File: src/rtl/out_stream.sv
// Output-channel buffer: captures words emitted by the core into a FIFO and replays
// them over a valid/ready stream, tracking end-of-program drain and sticky error flags.
module out_stream #(
    parameter int unsigned MemoryElementWidth = 12,
    parameter int unsigned Depth              = 8,
    parameter int unsigned CountWidth         = $clog2(Depth) + 1
) (
    input  logic                          clock,
    input  logic                          reset,
    input  logic                          out_write,
    input  logic [MemoryElementWidth-1:0] out_data,
    input  logic                          finished,
    output logic                          stream_valid,
    output logic [MemoryElementWidth-1:0] stream_data,
    input  logic                          stream_ready,
    output logic [CountWidth-1:0]         count,
    output logic                          full,
    output logic                          overflow,
    output logic                          late_write,
    output logic [15:0]                   written,
    output logic                          drained
);

    localparam int unsigned PtrWidth = $clog2(Depth);

    typedef enum logic [1:0] {IDLE, RUN, DRAIN, DONE} state_t;

    state_t                        state_q, state_d;
    logic [MemoryElementWidth-1:0] mem_q [Depth];
    logic [PtrWidth-1:0]           rd_ptr_q, wr_ptr_q;
    logic [CountWidth-1:0]         count_q, count_d;
    logic                          overflow_q, overflow_d;
    logic                          late_q, late_d;
    logic [15:0]                   written_q, written_d;
    logic                          drained_q, drained_d;
    logic                          accepting, full_w, push, pop;

    always_comb begin
        accepting  = (state_q == IDLE) || (state_q == RUN);
        full_w     = (count_q == CountWidth'(Depth));
        pop        = (count_q != '0) && stream_ready;
        push       = out_write && accepting && (!full_w || pop);
        count_d    = count_q + CountWidth'(push) - CountWidth'(pop);
        overflow_d = overflow_q | (out_write && accepting && !push);
        late_d     = late_q | (out_write && !accepting);
        written_d  = push ? written_q + 16'd1 : written_q;

        // The push is folded into count_d first, so finished sees post-edge occupancy.
        state_d = state_q;
        unique case (state_q)
            IDLE, RUN: begin
                if (finished)  state_d = (count_d != '0) ? DRAIN : DONE;
                else if (push) state_d = RUN;
            end
            DRAIN:   if (count_d == '0) state_d = DONE;
            DONE:    state_d = DONE;
            default: state_d = IDLE;
        endcase
        drained_d = (state_d == DONE);
    end

    always_ff @(posedge clock or posedge reset) begin
        if (reset) begin
            state_q    <= IDLE;
            rd_ptr_q   <= '0;
            wr_ptr_q   <= '0;
            count_q    <= '0;
            overflow_q <= 1'b0;
            late_q     <= 1'b0;
            written_q  <= '0;
            drained_q  <= 1'b0;
        end else begin
            state_q    <= state_d;
            count_q    <= count_d;
            overflow_q <= overflow_d;
            late_q     <= late_d;
            written_q  <= written_d;
            drained_q  <= drained_d;
            if (push) wr_ptr_q <= wr_ptr_q + PtrWidth'(1);
            if (pop)  rd_ptr_q <= rd_ptr_q + PtrWidth'(1);
        end
    end

    always_ff @(posedge clock or posedge reset) begin
        if (reset) begin
            for (int unsigned i = 0; i < Depth; i++) mem_q[i] <= '0;
        end else if (push) begin
            mem_q[wr_ptr_q] <= out_data;
        end
    end

    assign stream_valid = (count_q != '0);
    assign stream_data  = mem_q[rd_ptr_q];
    assign count        = count_q;
    assign full         = full_w;
    assign overflow     = overflow_q;
    assign late_write   = late_q;
    assign written      = written_q;
    assign drained      = drained_q;

endmodule

File: config.mk
export PLATFORM = ihp-sg13g2
export DESIGN_NAME = out_stream
export DESIGN_NICKNAME = d
export VERILOG_FILES = /design/src/rtl/out_stream.sv
export SDC_FILE = /design/constraint.sdc
export NUM_CORES = 1
export LEC_CHECK = 0
export ABC_AREA = 1
export BUFFER_PORTS_ARGS = -buffer_cell sg13g2_buf_4
export CAP_MARGIN = 10
export CORE_UTILIZATION = 59
export CTS_CLUSTER_SIZE = 4
export DETAILED_ROUTE_END_ITERATION = 7
export GPL_TIMING_DRIVEN = 0
export PLACE_DENSITY = 0.85
export SYNTH_ARGS = -nofsm -noshare
export SYNTH_HDL_FRONTEND = slang
export SYNTH_SLANG_ARGS = --single-unit
File: constraint.sdc
create_clock -name clock -period 3 [get_ports clock]
set_clock_uncertainty 0.2 [all_clocks]
set_input_delay 0.15 -clock clock [delete_from_list [all_inputs] [get_ports clock]]
set_output_delay 0.15 -clock clock [all_outputs]
set_load 0.005 [all_outputs]
==> key figures, run 1 <==
Synthesis
  • Post-Synthesis Cells: 621
  • Syn Area/Cell: approximately 17 um2
  • Mapped Nets: ~640
  • FF+latch count, synth: 127
  • Seq/Total Area, Yosys: 58.76%
  • Synth cell types: 27
  • Cell Area, Synth: 0.01059 mm2
  • Synth Warn #: 1

Finish
  • Final Cell Area: 0.01284 mm2
  • Fin util: 72.75%
  • Ant diodes: 0
  • FILL cells: 759
  • Post-Layout Cell Count: 790
  • Area grow syn2layout: 21.30%
  • Fin nets: ~810
  • Layout cell share with drive strength beyond 1: 16.71%

Timing
  • Setup TNS Final: 0 ns
  • Min Clock Period, post-route: between 2 and 2.5 ns
  • Rel. slew slack: 86.74%
  • Hold_ws: 0.07897 ns
  • Final hold vios: 0
  • Worst-Margin Slew: 0.3326 ns
  • Max-fanout violation count: 1
  • Max Slew Vio Count: 0
  • Period utilization: 72.66%
  • RSZ-0062 raised after global routing: no
  • Post-layout worst setup margin: 0.8202 ns
  • Count of final setup violators: 0
  • Fmax: between 0.4 and 0.5 GHz

Detailed routing
  • Metal2 Wirelength: 11530 um
  • Vias: between 5000 and 6000
  • Drc violations: 0
  • ANT nets after route: 0
  • DR iter-0 viols: just over 400
  • Metal3 WL post-DR: 10640 um
  • Post-DR wirelength/cell: between 30 and 40 um
  • Wirelength, routed: 24340 um
  • DRT Pass-1 Iters: 5
  • WL Metal4: 2099 um
  • Via density: between 6 and 7

Global routing
  • Total gr overflow: 0
  • Tot GR Track Use: 11.92%
  • Vias in the first global route: 5400
  • Global-route wire length before repair: 38100 um
  • Largest net degree at the start of global routing: 17
  • Initial antenna violation count: 0

CTS
  • Clock Latency Late Sink: 0.43 ns
  • Post-CTS setup buffers: 0
  • CTS Root Cell: buf_4
  • CTS Sinks: 127
  • TritonCTS clock tree: done
  • Max clock buf depth: 3
  • Clock-pin slew on the worst setup and hold paths: 0.04 ns
  • H-tree levels: 5
  • CTS buffer count: 49

Power
  • Logic pwr share: 22.6%
  • Worst vdd ir: between 10000 and 15000 uV
  • Pint: 3.584 mW
  • Sw power: 1.171 mW
  • Total chip power: 4.755 mW
  • Total power per unit cell area: 370.2 mW/mm2
  • Share of power burned in the clock network: 27.0%
  • Net Sw Frac: 24.62%
  • P_leak: 394.4 nW
  • Seq pwr share: 50.4%

Floorplan
  • Rows: 35
  • TAP cells: 0
  • Die H: 169.0 um
  • Core Area: 0.01765 mm2
  • Die X: roughly 170 um
  • Die area: 0.02855 mm2
  • Initial Util: 59.98%
  • I/O pin cnt: 54

Setup path
  • Critical-path top delay cell: buf_1
  • Critical path type: flip-flop to primary output
  • CP Buf/Inv Count: 5
  • Register-to-register setup slack: a little over 0.9 ns
  • Slowest cell delay on critical path: 0.26 ns
  • Worst Path Max Fanout: 8
  • Crit path capture type: primary output
  • CP arrival: 1.83 ns
  • Most used cell, CP: buf_1
  • Startpoint types: flip-flop
  • Crit-path cells: buf_1 > nand2_1 > inv_1 > buf_1 > buf_1 > a221oi_1 > a21oi_1 > buf_4
  • Critical Path RT: around 2.7 ns
  • Top delay family on crit path: buffers and inverters

Place
  • DP HPWL: 17530 um
  • DP Worst Slack: 0.9877 ns
  • Final RePlAce weighted congestion: 0.5234
  • Area after DPL: approximately 0.012 mm2
  • I/O Buffers: between 50 and 60
  • Placed Instances: around 720

Job
  • Max-capacitance violation count: 0

Run status
  • Failing checks: fanout limit
  • Status: finished, violations left

Hold path
  • Class of the worst hold path: input port to flip-flop
[worst paths after layout]
check                      cells past startpoint             end   startpoint
max in group asynchronous                      7       mem_q[71]        reset
min reg2reg                                    2       mem_q[49]    mem_q[49]
max                                            8  stream_data[7]  rd_ptr_q[0]
min                                            4       mem_q[30]  out_data[6]
max reg2reg                                   10       mem_q[65]     count[1]
min in group asynchronous                      5      state_q[1]        reset
[layout make-up]
| type | count | area (um2) | share of cell area (%) |
|---|---|---|---|
| Inverter | 64 | 364.7 | 2.839 |
| Clock inverter | 1 | 5.443 | 0.04238 |
| Sequential cell | 127 | 6222 | 48.44 |
| Clock buffer | 49 | 856.4 | 6.668 |
| Timing Repair Buffer | 119 | 1393 | 10.85 |
| Multi-Input combinational cell | 398 | 3718 | 28.94 |
| Buffer | 32 | 284.9 | 2.218 |
[state kept, by name, indices dropped and copies added (netlist names)]
register / flops
overflow: 1
count: 4
wr_ptr_q: 3
written: 16
state_q: 2
late_write: 1
drained: 1
rd_ptr_q: 3
mem_q: 96
[worst reg2reg max path: cells and delay by family (launching register included)]
kind	cells	stage delay [ns]
AOI/OAI and AO/OA	1	0.07
buffers and inverters	3	0.48
DFF	1	0.26
and+or+nand+nor	6	0.94
[logic make-up (layout without fill, tap and decap cells)]
| logic type | after synthesis | after routing | share of synthesized area [%] |
|---|---|---|---|
| DFF | 127 | 127 | 58.76 |
| xor gates and xnor gates | 22 | 22 | 3.016 |
| muxes | 6 | 6 | 1.028 |
| and+or+nand+nor | 192 | 192 | 14.63 |
| buffers and inverters | 96 | 265 | 6.135 |
| AOI/OAI and AO/OA | 178 | 178 | 16.43 |
[power groups by stage]
| stage | clock network [mW] | registers (mW) | logic, mW |
|---|---|---|---|
| 6_report | 1.29 | 2.40 | 1.07 |
| 5_1_grt | 1.38 | 2.40 | 1.16 |
| 4_1_cts | 1.29 | 2.40 | 1.06 |
| 3_5_place_dp | 0 | 2.42 | 1.03 |
| 3_3_place_gp | 0 | 2.43 | 0.937 |
| 2_1_floorplan | 0 | 2.42 | 0.539 |
[cell usage in the layout, fill, tap and decap left out, drive strengths merged, types with 10 or more instances in the layout]
master | Yosys | routed
nor2 | 66 | 66
dlygate4sd3 | 0 | 16
xnor2 | 16 | 16
nand3 | 10 | 10
a221oi | 16 | 16
a22oi | 15 | 15
dfrbpq | 127 | 127
nand2 | 95 | 95
o21ai | 72 | 72
inv | 64 | 65
a21oi | 72 | 72
buf | 32 | 184
[synthesized netlist by cell type, drive strengths merged]
library cell / count / share of area [%]
dfrbpq: 127 / 59
nand2: 95 / 6.8
a21oi: 72 / 6.2
o21ai: 72 / 6.2
nor2: 66 / 4.7
inv: 64 / 3.4
buf: 32 / 2.7
a221oi: 16 / 2.2
xnor2: 16 / 2.2
a22oi: 15 / 1.5
nand3: 10 / 0.86
mux2: 6 / 1.0
nor3: 6 / 0.93
xor2: 6 / 0.82
nand4: 5 / 0.51
nor2b: 4 / 0.38
a21o: 3 / 0.36
nand2b: 3 / 0.26
and2: 2 / 0.17
and3: 1 / 0.12
[per-layer routing]
layer | global-route usage (%) | vias up | part of all wire (%)
Metal4 | 1.041 | 11 | 8.6
Metal5 | 0.02493 | - | 0.28
Metal3 | 18.10 | 261 | 44
Metal2 | 29.98 | 2510 | 47
Metal1 | - | 2518 | -
[timing repair]
action                                 4_1_cts  5_1_grt
endpoints found under the hold margin      118        0
hold buffers                                16        0
gates resized for setup                      0        0
Note: power is estimated with default switching activity, not from simulation.
==> run 2: changes to the inputs <==
--- a/config.mk
+++ b/config.mk
@@ -5,7 +5,7 @@
 export SDC_FILE = /design/constraint.sdc
 export NUM_CORES = 1
 export LEC_CHECK = 0
-export ABC_AREA = 1
+export ABC_AREA = 0
 export BUFFER_PORTS_ARGS = -buffer_cell sg13g2_buf_4
 export CAP_MARGIN = 10
 export CORE_UTILIZATION = 59
==> constraint.sdc (replaced) <==
create_clock -name clock -period 2.1 [get_ports clock]
set_clock_uncertainty 0.2 [all_clocks]
set_input_delay 0.105 -clock clock [delete_from_list [all_inputs] [get_ports clock]]
set_output_delay 0.105 -clock clock [all_outputs]
set_load 0.005 [all_outputs]
==> run 2 against run 1 <==
Against the previous run: sequential power increased by 43%; critical endpoint is now stream_data[10]; the run still ends with fanout limit unresolved; final area up 0.51%; utilization fell by 0.41 points; critical path type unchanged; combinational power is 15% higher; hold slack got worse by 0.012 ns; highest routed layer is now Metal4; synthesized cell count is 33% lower.
==> key figures, run 2 <==
Detailed routing
  • Via density: 6.669 (-0.59%)
  • Vias: 3828 (-28%)
  • DR iter-0 viols: 203 (-51%)
  • Drc violations: 0 (unchanged)
  • Post-DR wirelength/cell: 33.55 um (+8.9%)
  • DRT Pass-1 Iters: 4 (-1)
  • Metal2 Wirelength: 10620 um (-7.9%)
  • Metal3 WL post-DR: 8296 um (-22%)
  • WL Metal4: 345 um (-84%)
  • Wirelength, routed: 19260 um (-21%)
  • ANT nets after route: 0 (unchanged)

Global routing
  • Tot GR Track Use: 9.253% (-2.7 points)
  • Global-route wire length before repair: 30010 um (-21%)
  • Vias in the first global route: 4169 (-23%)
  • Total gr overflow: 0 (unchanged)
  • Largest net degree at the start of global routing: 17 (unchanged)
  • Initial antenna violation count: 0 (unchanged)

Synthesis
  • Syn Area/Cell: 25.80 um2 (+51%)
  • FF+latch count, synth: 127 (unchanged)
  • Synth area leader: dfrbpq_1
  • Dominant cell by count in the synthesized netlist: dfrbpq_1
  • Synth Warn #: 1 (unchanged)
  • Synth cell types: 32 (+19%)
  • Cell Area, Synth: 0.01078 mm2 (+1.8%)
  • Synth area leaders: dfrbpq_1, mux2_1, mux4_1
  • Post-synth top area share: 57.70% (-1.1 points)
  • Mapped Nets: 435 (-32%)
  • Seq/Total Area, Yosys: 57.70% (-1.1 points)
  • Leading register cell type out of synthesis: dfrbpq_1
  • Post-Synthesis Cells: 418 (-33%)
  • Commonest cells in the netlist: dfrbpq_1, mux2_1, mux4_1, buf_1, xnor2_1

Finish
  • FILL cells: 719 (-5.3%)
  • Most frequent cells in the layout: dfrbpq_1, mux2_1, buf_4, buf_1, mux4_1
  • Fin nets: 592 (-27%)
  • Layout cell share with drive strength beyond 1: 22.30% (+5.6 points)
  • Post-Layout Cell Count: 574 (-27%)
  • Ant diodes: 0 (unchanged)
  • Commonest non-fill, non-tap cell in the layout: dfrbpq_1
  • Max reg flops: 96 (unchanged)
  • Multi-input logic area: 0.004108 mm2 (+10%)
  • Top reg by flops: mem_q
  • Final Cell Area: 0.01291 mm2 (+0.51%)
  • Area grow syn2layout: 19.72%
  • Register area: 0.006222 mm2 (unchanged)
  • Fin util: 72.34% (-0.41 points)

Timing
  • Fmax: 0.4911 GHz
  • Setup TNS Final: 0 ns (unchanged)
  • Final hold vios: 0 (unchanged)
  • Rel. slew slack: 85.95% (-0.79 points)
  • Worst-Margin Slew: 0.3524 ns (+0.01982 ns)
  • Period utilization: 96.96%
  • Max-fanout violation count: 1 (unchanged)
  • Max Slew Vio Count: 0 (unchanged)
  • Count of final setup violators: 0 (unchanged)
  • Min Clock Period, post-route: 2.036 ns

Power
  • Seq pwr share: 52.8% (+2.4 points)
  • Logic pwr share: 18.9% (-3.7 points)
  • Sw power: 1.222 mW (+4.4%)
  • Total power per unit cell area: 504.2 mW/mm2 (+36%)
  • Net Sw Frac: 18.78% (-5.8 points)
  • Worst vdd ir: 10480 uV (-17%)
  • Share of power burned in the clock network: 28.3% (+1.3 points)
  • P_leak: 410.9 nW (+4.2%)
  • Pint: 5.286 mW (+48%)

Job
  • Max-capacitance violation count: 0 (unchanged)

Setup path
  • Most used cell, CP: buf_4
  • Slowest cell delay on critical path: 0.25 ns (about the same)
  • Worst Path Max Fanout: 8 (unchanged)
  • Startpoint types: flip-flop
  • Reg2reg path depth: 14 (+4)
  • FF-to-FF End: mem_q[47]
  • Critical-path top delay cell: mux4_1
  • CP arrival: 1.73 ns (-0.10 ns)
  • Crit-path cells: buf_2 > buf_4 > buf_2 > buf_4 > mux4_1 > mux2_1 > buf_4
  • Critical Path RT: 1.79 ns (-0.86 ns)
  • Critical path type: flip-flop to primary output
  • RR Startpoint: count[0]
  • Crit path capture type: primary output
  • Register-to-register setup slack: 0.10 ns (-0.83 ns)

Hold path
  • Class of the worst hold path: input port to flip-flop
  • Hold path cells: 3 (-1)
  • Worst Hold End: late_write
  • Hold_sp: out_write

Place
  • DP HPWL: 13380 um (-24%)
  • Area after DPL: 0.01168 mm2 (-0.37%)
  • Placed Instances: 500 (-31%)
  • I/O Buffers: 41 (-23%)
  • Final RePlAce weighted congestion: 0.4992 (-4.6%)

CTS
  • CTS Root Cell: buf_4
  • H-tree levels: 5 (unchanged)
  • CTS Sinks: 127 (unchanged)
  • Clock-pin slew on the worst setup and hold paths: 0.04 ns (about the same)
  • Max clock buf depth: 3 (unchanged)
  • TritonCTS clock tree: done
  • Clock Latency Late Sink: 0.42 ns (about the same)
  • CTS buffer count: 49 (unchanged)

Floorplan
  • Initial Util: 60.43% (+0.45 points)
  • I/O pin cnt: 54 (unchanged)
  • Rows: 35 (unchanged)
  • Core Area: 0.01784 mm2 (+1.1%)
  • TAP cells: 0 (unchanged)
  • Die X: 170.2 um (+0.73%)
  • Die H: 170.2 um (+0.73%)
  • Die area: 0.02896 mm2 (+1.5%)

Run status
  • Status: finished, violations left
  • Failing checks: fanout limit
[run 2: changes by cell type after synthesis, moves of 15 or more]
| cell | before | now |
|---|---|---|
| a21oi_1 | 72 | 6 |
| a221oi_1 | 16 | 1 |
| inv_1 | 61 | 4 |
| mux2_1 | 6 | 108 |
| mux4_1 | 0 | 24 |
| nand2_1 | 88 | 13 |
| nor2_1 | 62 | 6 |
| o21ai_1 | 72 | 3 |
[run 2: cells by family (layout without fill, tap and decap cells)]
kind of cell           Yosys count  after routing  synth area share [%]
XOR/XNOR                        23             23                 3.096
multiplexers                   132            132                 26.65
AO/OA/AOI/OAI                   14             14                 1.363
AND/OR/NAND/NOR                 77             77                 6.949
flip-flops                     127            127                 57.70
buffers and inverters           45            201                 4.240
[run 2: stage by stage]
stage	hold slack, ns	setup slack, ns	power [mW]
after global placement	0.07366	0.05224	4.595
after detailed placement	0.07626	-0.1700	4.665
after CTS	0.05604	0.04476	6.501
after floorplan	0.01017	0.4748	4.365
final	0.06665	0.06386	6.509
after global routing	0.04721	-0.03896	6.708
[run 2: critical path: cells and delay by family, from the launching register on]
family,cells,cell delay [ns]
buf+inv,5,0.74
flops,1,0.18
mux,2,0.39
[run 2: timing repair]
action / CTS / global route
gates resized for setup: 9 / 8
endpoints found under the setup margin: 32 / 40
hold buffers: 16 / 0
pin swaps: 2 / 1
hold endpoints to repair: 119 / 0
setup buffers: 2 / 6
[run 2: layout make-up]
class / instances / share of cell area [%]
Sequential cell: 127 / 48.19
Clock inverter: 1 / 0.04216
Clock buffer: 49 / 6.634
Buffer: 41 / 3.373
Timing Repair Buffer: 106 / 9.754
Multi-Input combinational cell: 246 / 31.82
Inverter: 4 / 0.1827
[run 2: worst max-delay path by stage]
| stage | from | end |
|---|---|---|
| 2_1_floorplan | reset | count[0] |
| 3_3_place_gp | reset | mem_q[32] |
| 3_5_place_dp | count[0] | mem_q[21] |
| 4_1_cts | rd_ptr_q[1] | stream_data[10] |
| 5_1_grt | count[0] | mem_q[47] |
| 6_report | rd_ptr_q[0] | stream_data[10] |
[run 2: power by group through the flow]
stage          Combinational [mW]  Clock [mW]  Sequential (mW)
6_report                     1.23        1.84             3.44
5_1_grt                      1.29        1.98             3.44
4_1_cts                      1.22        1.84             3.44
3_5_place_dp                 1.19           0             3.47
3_3_place_gp                 1.12           0             3.48
2_1_floorplan               0.903           0             3.46
[run 2: layer usage]
layer / GRT usage (%) / part of all wire, % / vias to the layer above
Metal1: - / - / 1942
Metal2: 23.51 / 55 / 1840
Metal4: 0.2201 / 1.8 / 0
Metal5: 0 / 0 / -
Metal3: 14.29 / 43 / 46
==> run 3: changes to the inputs <==
--- a/config.mk
+++ b/config.mk
@@ -11,7 +11,6 @@
 export CORE_UTILIZATION = 59
 export CTS_CLUSTER_SIZE = 4
 export DETAILED_ROUTE_END_ITERATION = 7
-export GPL_TIMING_DRIVEN = 0
 export PLACE_DENSITY = 0.85
 export SYNTH_ARGS = -nofsm -noshare
 export SYNTH_HDL_FRONTEND = slang
==> run 3 against run 2 <==
Against the previous run: maximum frequency increased by 6.9%; critical endpoint is now stream_data[5]; critical path type unchanged; the run still ends with fanout limit unresolved; combinational power fell by 11%; non-clock buffer count shrank 28.
==> key figures, run 3 (same netlist as run 2, synthesis figures left out) <==
CTS
  • H-tree levels: 5 (unchanged)
  • Post-CTS setup buffers: 0 (-2)
  • Post-CTS sizing: 0 (-9)
  • Clock Latency Late Sink: 0.42 ns (about the same)
  • TritonCTS clock tree: done
  • Clock-pin slew on the worst setup and hold paths: 0.04 ns (about the same)
  • CTS Root Cell: buf_4
  • CTS Sinks: 127 (unchanged)
  • CTS buffer count: 49 (unchanged)
  • Max clock buf depth: 3 (unchanged)

Floorplan
  • Initial Util: 60.43% (unchanged)
  • Core Area: 0.01784 mm2 (unchanged)
  • Rows: 35 (unchanged)
  • Die area: 0.02896 mm2 (unchanged)
  • TAP cells: 0 (unchanged)
  • I/O pin cnt: 54 (unchanged)
  • Die X: 170.2 um (unchanged)
  • Die H: 170.2 um (unchanged)

Timing
  • Fmax: 0.5252 GHz (+6.9%)
  • Worst-Margin Slew: 0.4286 ns (+0.07624 ns)
  • Min Clock Period, post-route: 1.904 ns (-0.1323 ns)
  • Period utilization: 90.66% (-6.3 points)
  • Max-fanout violation count: 1 (unchanged)
  • Count of final setup violators: 0 (unchanged)
  • Rel. slew slack: 82.91% (-3.0 points)
  • Final hold vios: 0 (unchanged)
  • Max Slew Vio Count: 0 (unchanged)
  • Setup TNS Final: 0 ns (unchanged)
  • Post-layout worst setup margin: 0.1961 ns (+0.1323 ns)
  • RSZ-0062 raised after global routing: no

Detailed routing
  • DRT Pass-1 Iters: 4 (unchanged)
  • Post-DR wirelength/cell: 31.77 um (-5.3%)
  • Metal3 WL post-DR: 7851 um (-5.4%)
  • Wirelength, routed: 17350 um (-9.9%)
  • Drc violations: 0 (unchanged)
  • ANT nets after route: 0 (unchanged)
  • WL Metal4: 185 um (-46%)
  • Metal2 Wirelength: 9303 um (-12%)
  • DR iter-0 viols: 175 (-14%)
  • Vias: 3649 (-4.7%)
  • Via density: 6.683 (+0.21%)

Global routing
  • Largest net degree at the start of global routing: 17 (unchanged)
  • Global-route wire length before repair: 28260 um (-5.8%)
  • Tot GR Track Use: 8.481% (-0.77 points)
  • Initial antenna violation count: 0 (unchanged)
  • Total gr overflow: 0 (unchanged)
  • Vias in the first global route: 4084 (-2.0%)

Finish
  • Area grow syn2layout: 17.18%
  • Ant diodes: 0 (unchanged)
  • Top reg by flops: mem_q
  • Layout cell share with drive strength beyond 1: 21.43% (-0.87 points)
  • Most frequent cells in the layout: dfrbpq_1, mux2_1, buf_4, buf_1, mux4_1
  • Max reg flops: 96 (unchanged)
  • Fin nets: 564 (-4.7%)
  • Commonest non-fill, non-tap cell in the layout: dfrbpq_1

Setup path
  • Slowest cell delay on critical path: 0.39 ns (+0.14 ns)
  • Crit path capture type: primary output
  • Startpoint types: flip-flop
  • Critical path type: flip-flop to primary output
  • Crit-path cells: buf_1 > mux4_1 > mux2_1 > buf_4
  • Worst Path Max Fanout: 8 (unchanged)
  • Critical Path RT: 1.79 ns (about the same)
  • CP arrival: 1.60 ns (-0.13 ns)
  • Critical-path top delay cell: buf_1

Hold path
  • Class of the worst hold path: input port to flip-flop

Power
  • P_leak: 426.7 nW (+3.8%)
  • Share of power burned in the clock network: 28.5% (+0.2 points)
  • Sw power: 1.149 mW (-6.0%)
  • Logic pwr share: 17.0% (-1.9 points)
  • Seq pwr share: 54.5% (+1.7 points)
  • Net Sw Frac: 17.97% (-0.80 points)
  • Worst vdd ir: 4770 uV (-54%)
  • Total power per unit cell area: 506.0 mW/mm2 (+0.35%)
  • Pint: 5.244 mW (-0.80%)

Place
  • DP Worst Slack: 0.3289 ns (+0.4989 ns)
  • I/O Buffers: 53 (+29%)
  • DP HPWL: 12020 um (-10%)
  • Final RePlAce weighted congestion: 0.4986 (-0.12%)

Job
  • Max-capacitance violation count: 0 (unchanged)

Run status
  • Status: finished, violations left
  • Failing checks: fanout limit
==> run 3: cell count changes in the layout (fill, tap and decap cells not counted), sizes merged <==
cell | before | now
buf | 180 | 152
==> run 3: area by class of cell <==
class / count / area [um2]
flip-flops and latches: 127 / 6222
fillers: 724 / 5209
multi-input cells: 246 / 4104
repair buffers: 119 / 1424
clock buffers: 49 / 856.4
inverters: 4 / 23.59
clock inverters: 1 / 5.443
==> run 3: repair_timing <==
item | in CTS | in global routing
setup endpoints to repair | 0 | 0
endpoints found under the hold margin | 129 | 0
hold buffers | 16 | 0
==> run 3: power by group through the flow <==
stage                     clock (mW)  combinational [mW]  sequential, mW
after floorplan                    0               0.903            3.46
after global placement             0                1.06            3.51
after detailed placement           0                1.07            3.52
after CTS                       1.83                1.10            3.48
after global routing            1.96                1.15            3.50
final                           1.82                1.09            3.48
==> run 3: metal layers <==
metal	track usage, %	share of wire (%)	vias to the layer above
Metal5	0	0.029	-
Metal4	0	1.1	2
Metal3	13.68	45	40
Metal2	20.99	54	1727
Metal1	-	-	1880
==> run 3: metrics by stage <==
step	util [%]	instances	cell area (um2)	hold WS [ns]	power [mW]
2_1_floorplan	-	418	10780	0.01017	4.365
3_3_place_gp	64.51	480	11510	0.07639	4.571
3_5_place_dp	64.51	480	11510	0.07804	4.592
4_1_cts	70.81	546	12640	0.03787	6.414
5_1_grt	70.81	546	12640	0.04551	6.602
6_report	70.81	546	12640	0.06140	6.393
==> run 3: worst paths after layout <==
kind                        startpoint              to  slack, ns  cells after the start
max reg2reg                 state_q[1]       mem_q[55]       0.30                      6
min reg2reg                   overflow        overflow       0.09                      1
min                           finished      state_q[1]       0.06                      3
max in group asynchronous        reset       mem_q[30]       0.92                      6
min in group asynchronous        reset       mem_q[11]       0.10                      3
max                        rd_ptr_q[0]  stream_data[5]       0.20                      4
==> run 3: critical path, delay by kind of cell, from the launching register on <==
kind / cells / cell delay, ns
buf+inv: 2 / 0.47
flops: 1 / 0.25
mux: 2 / 0.46
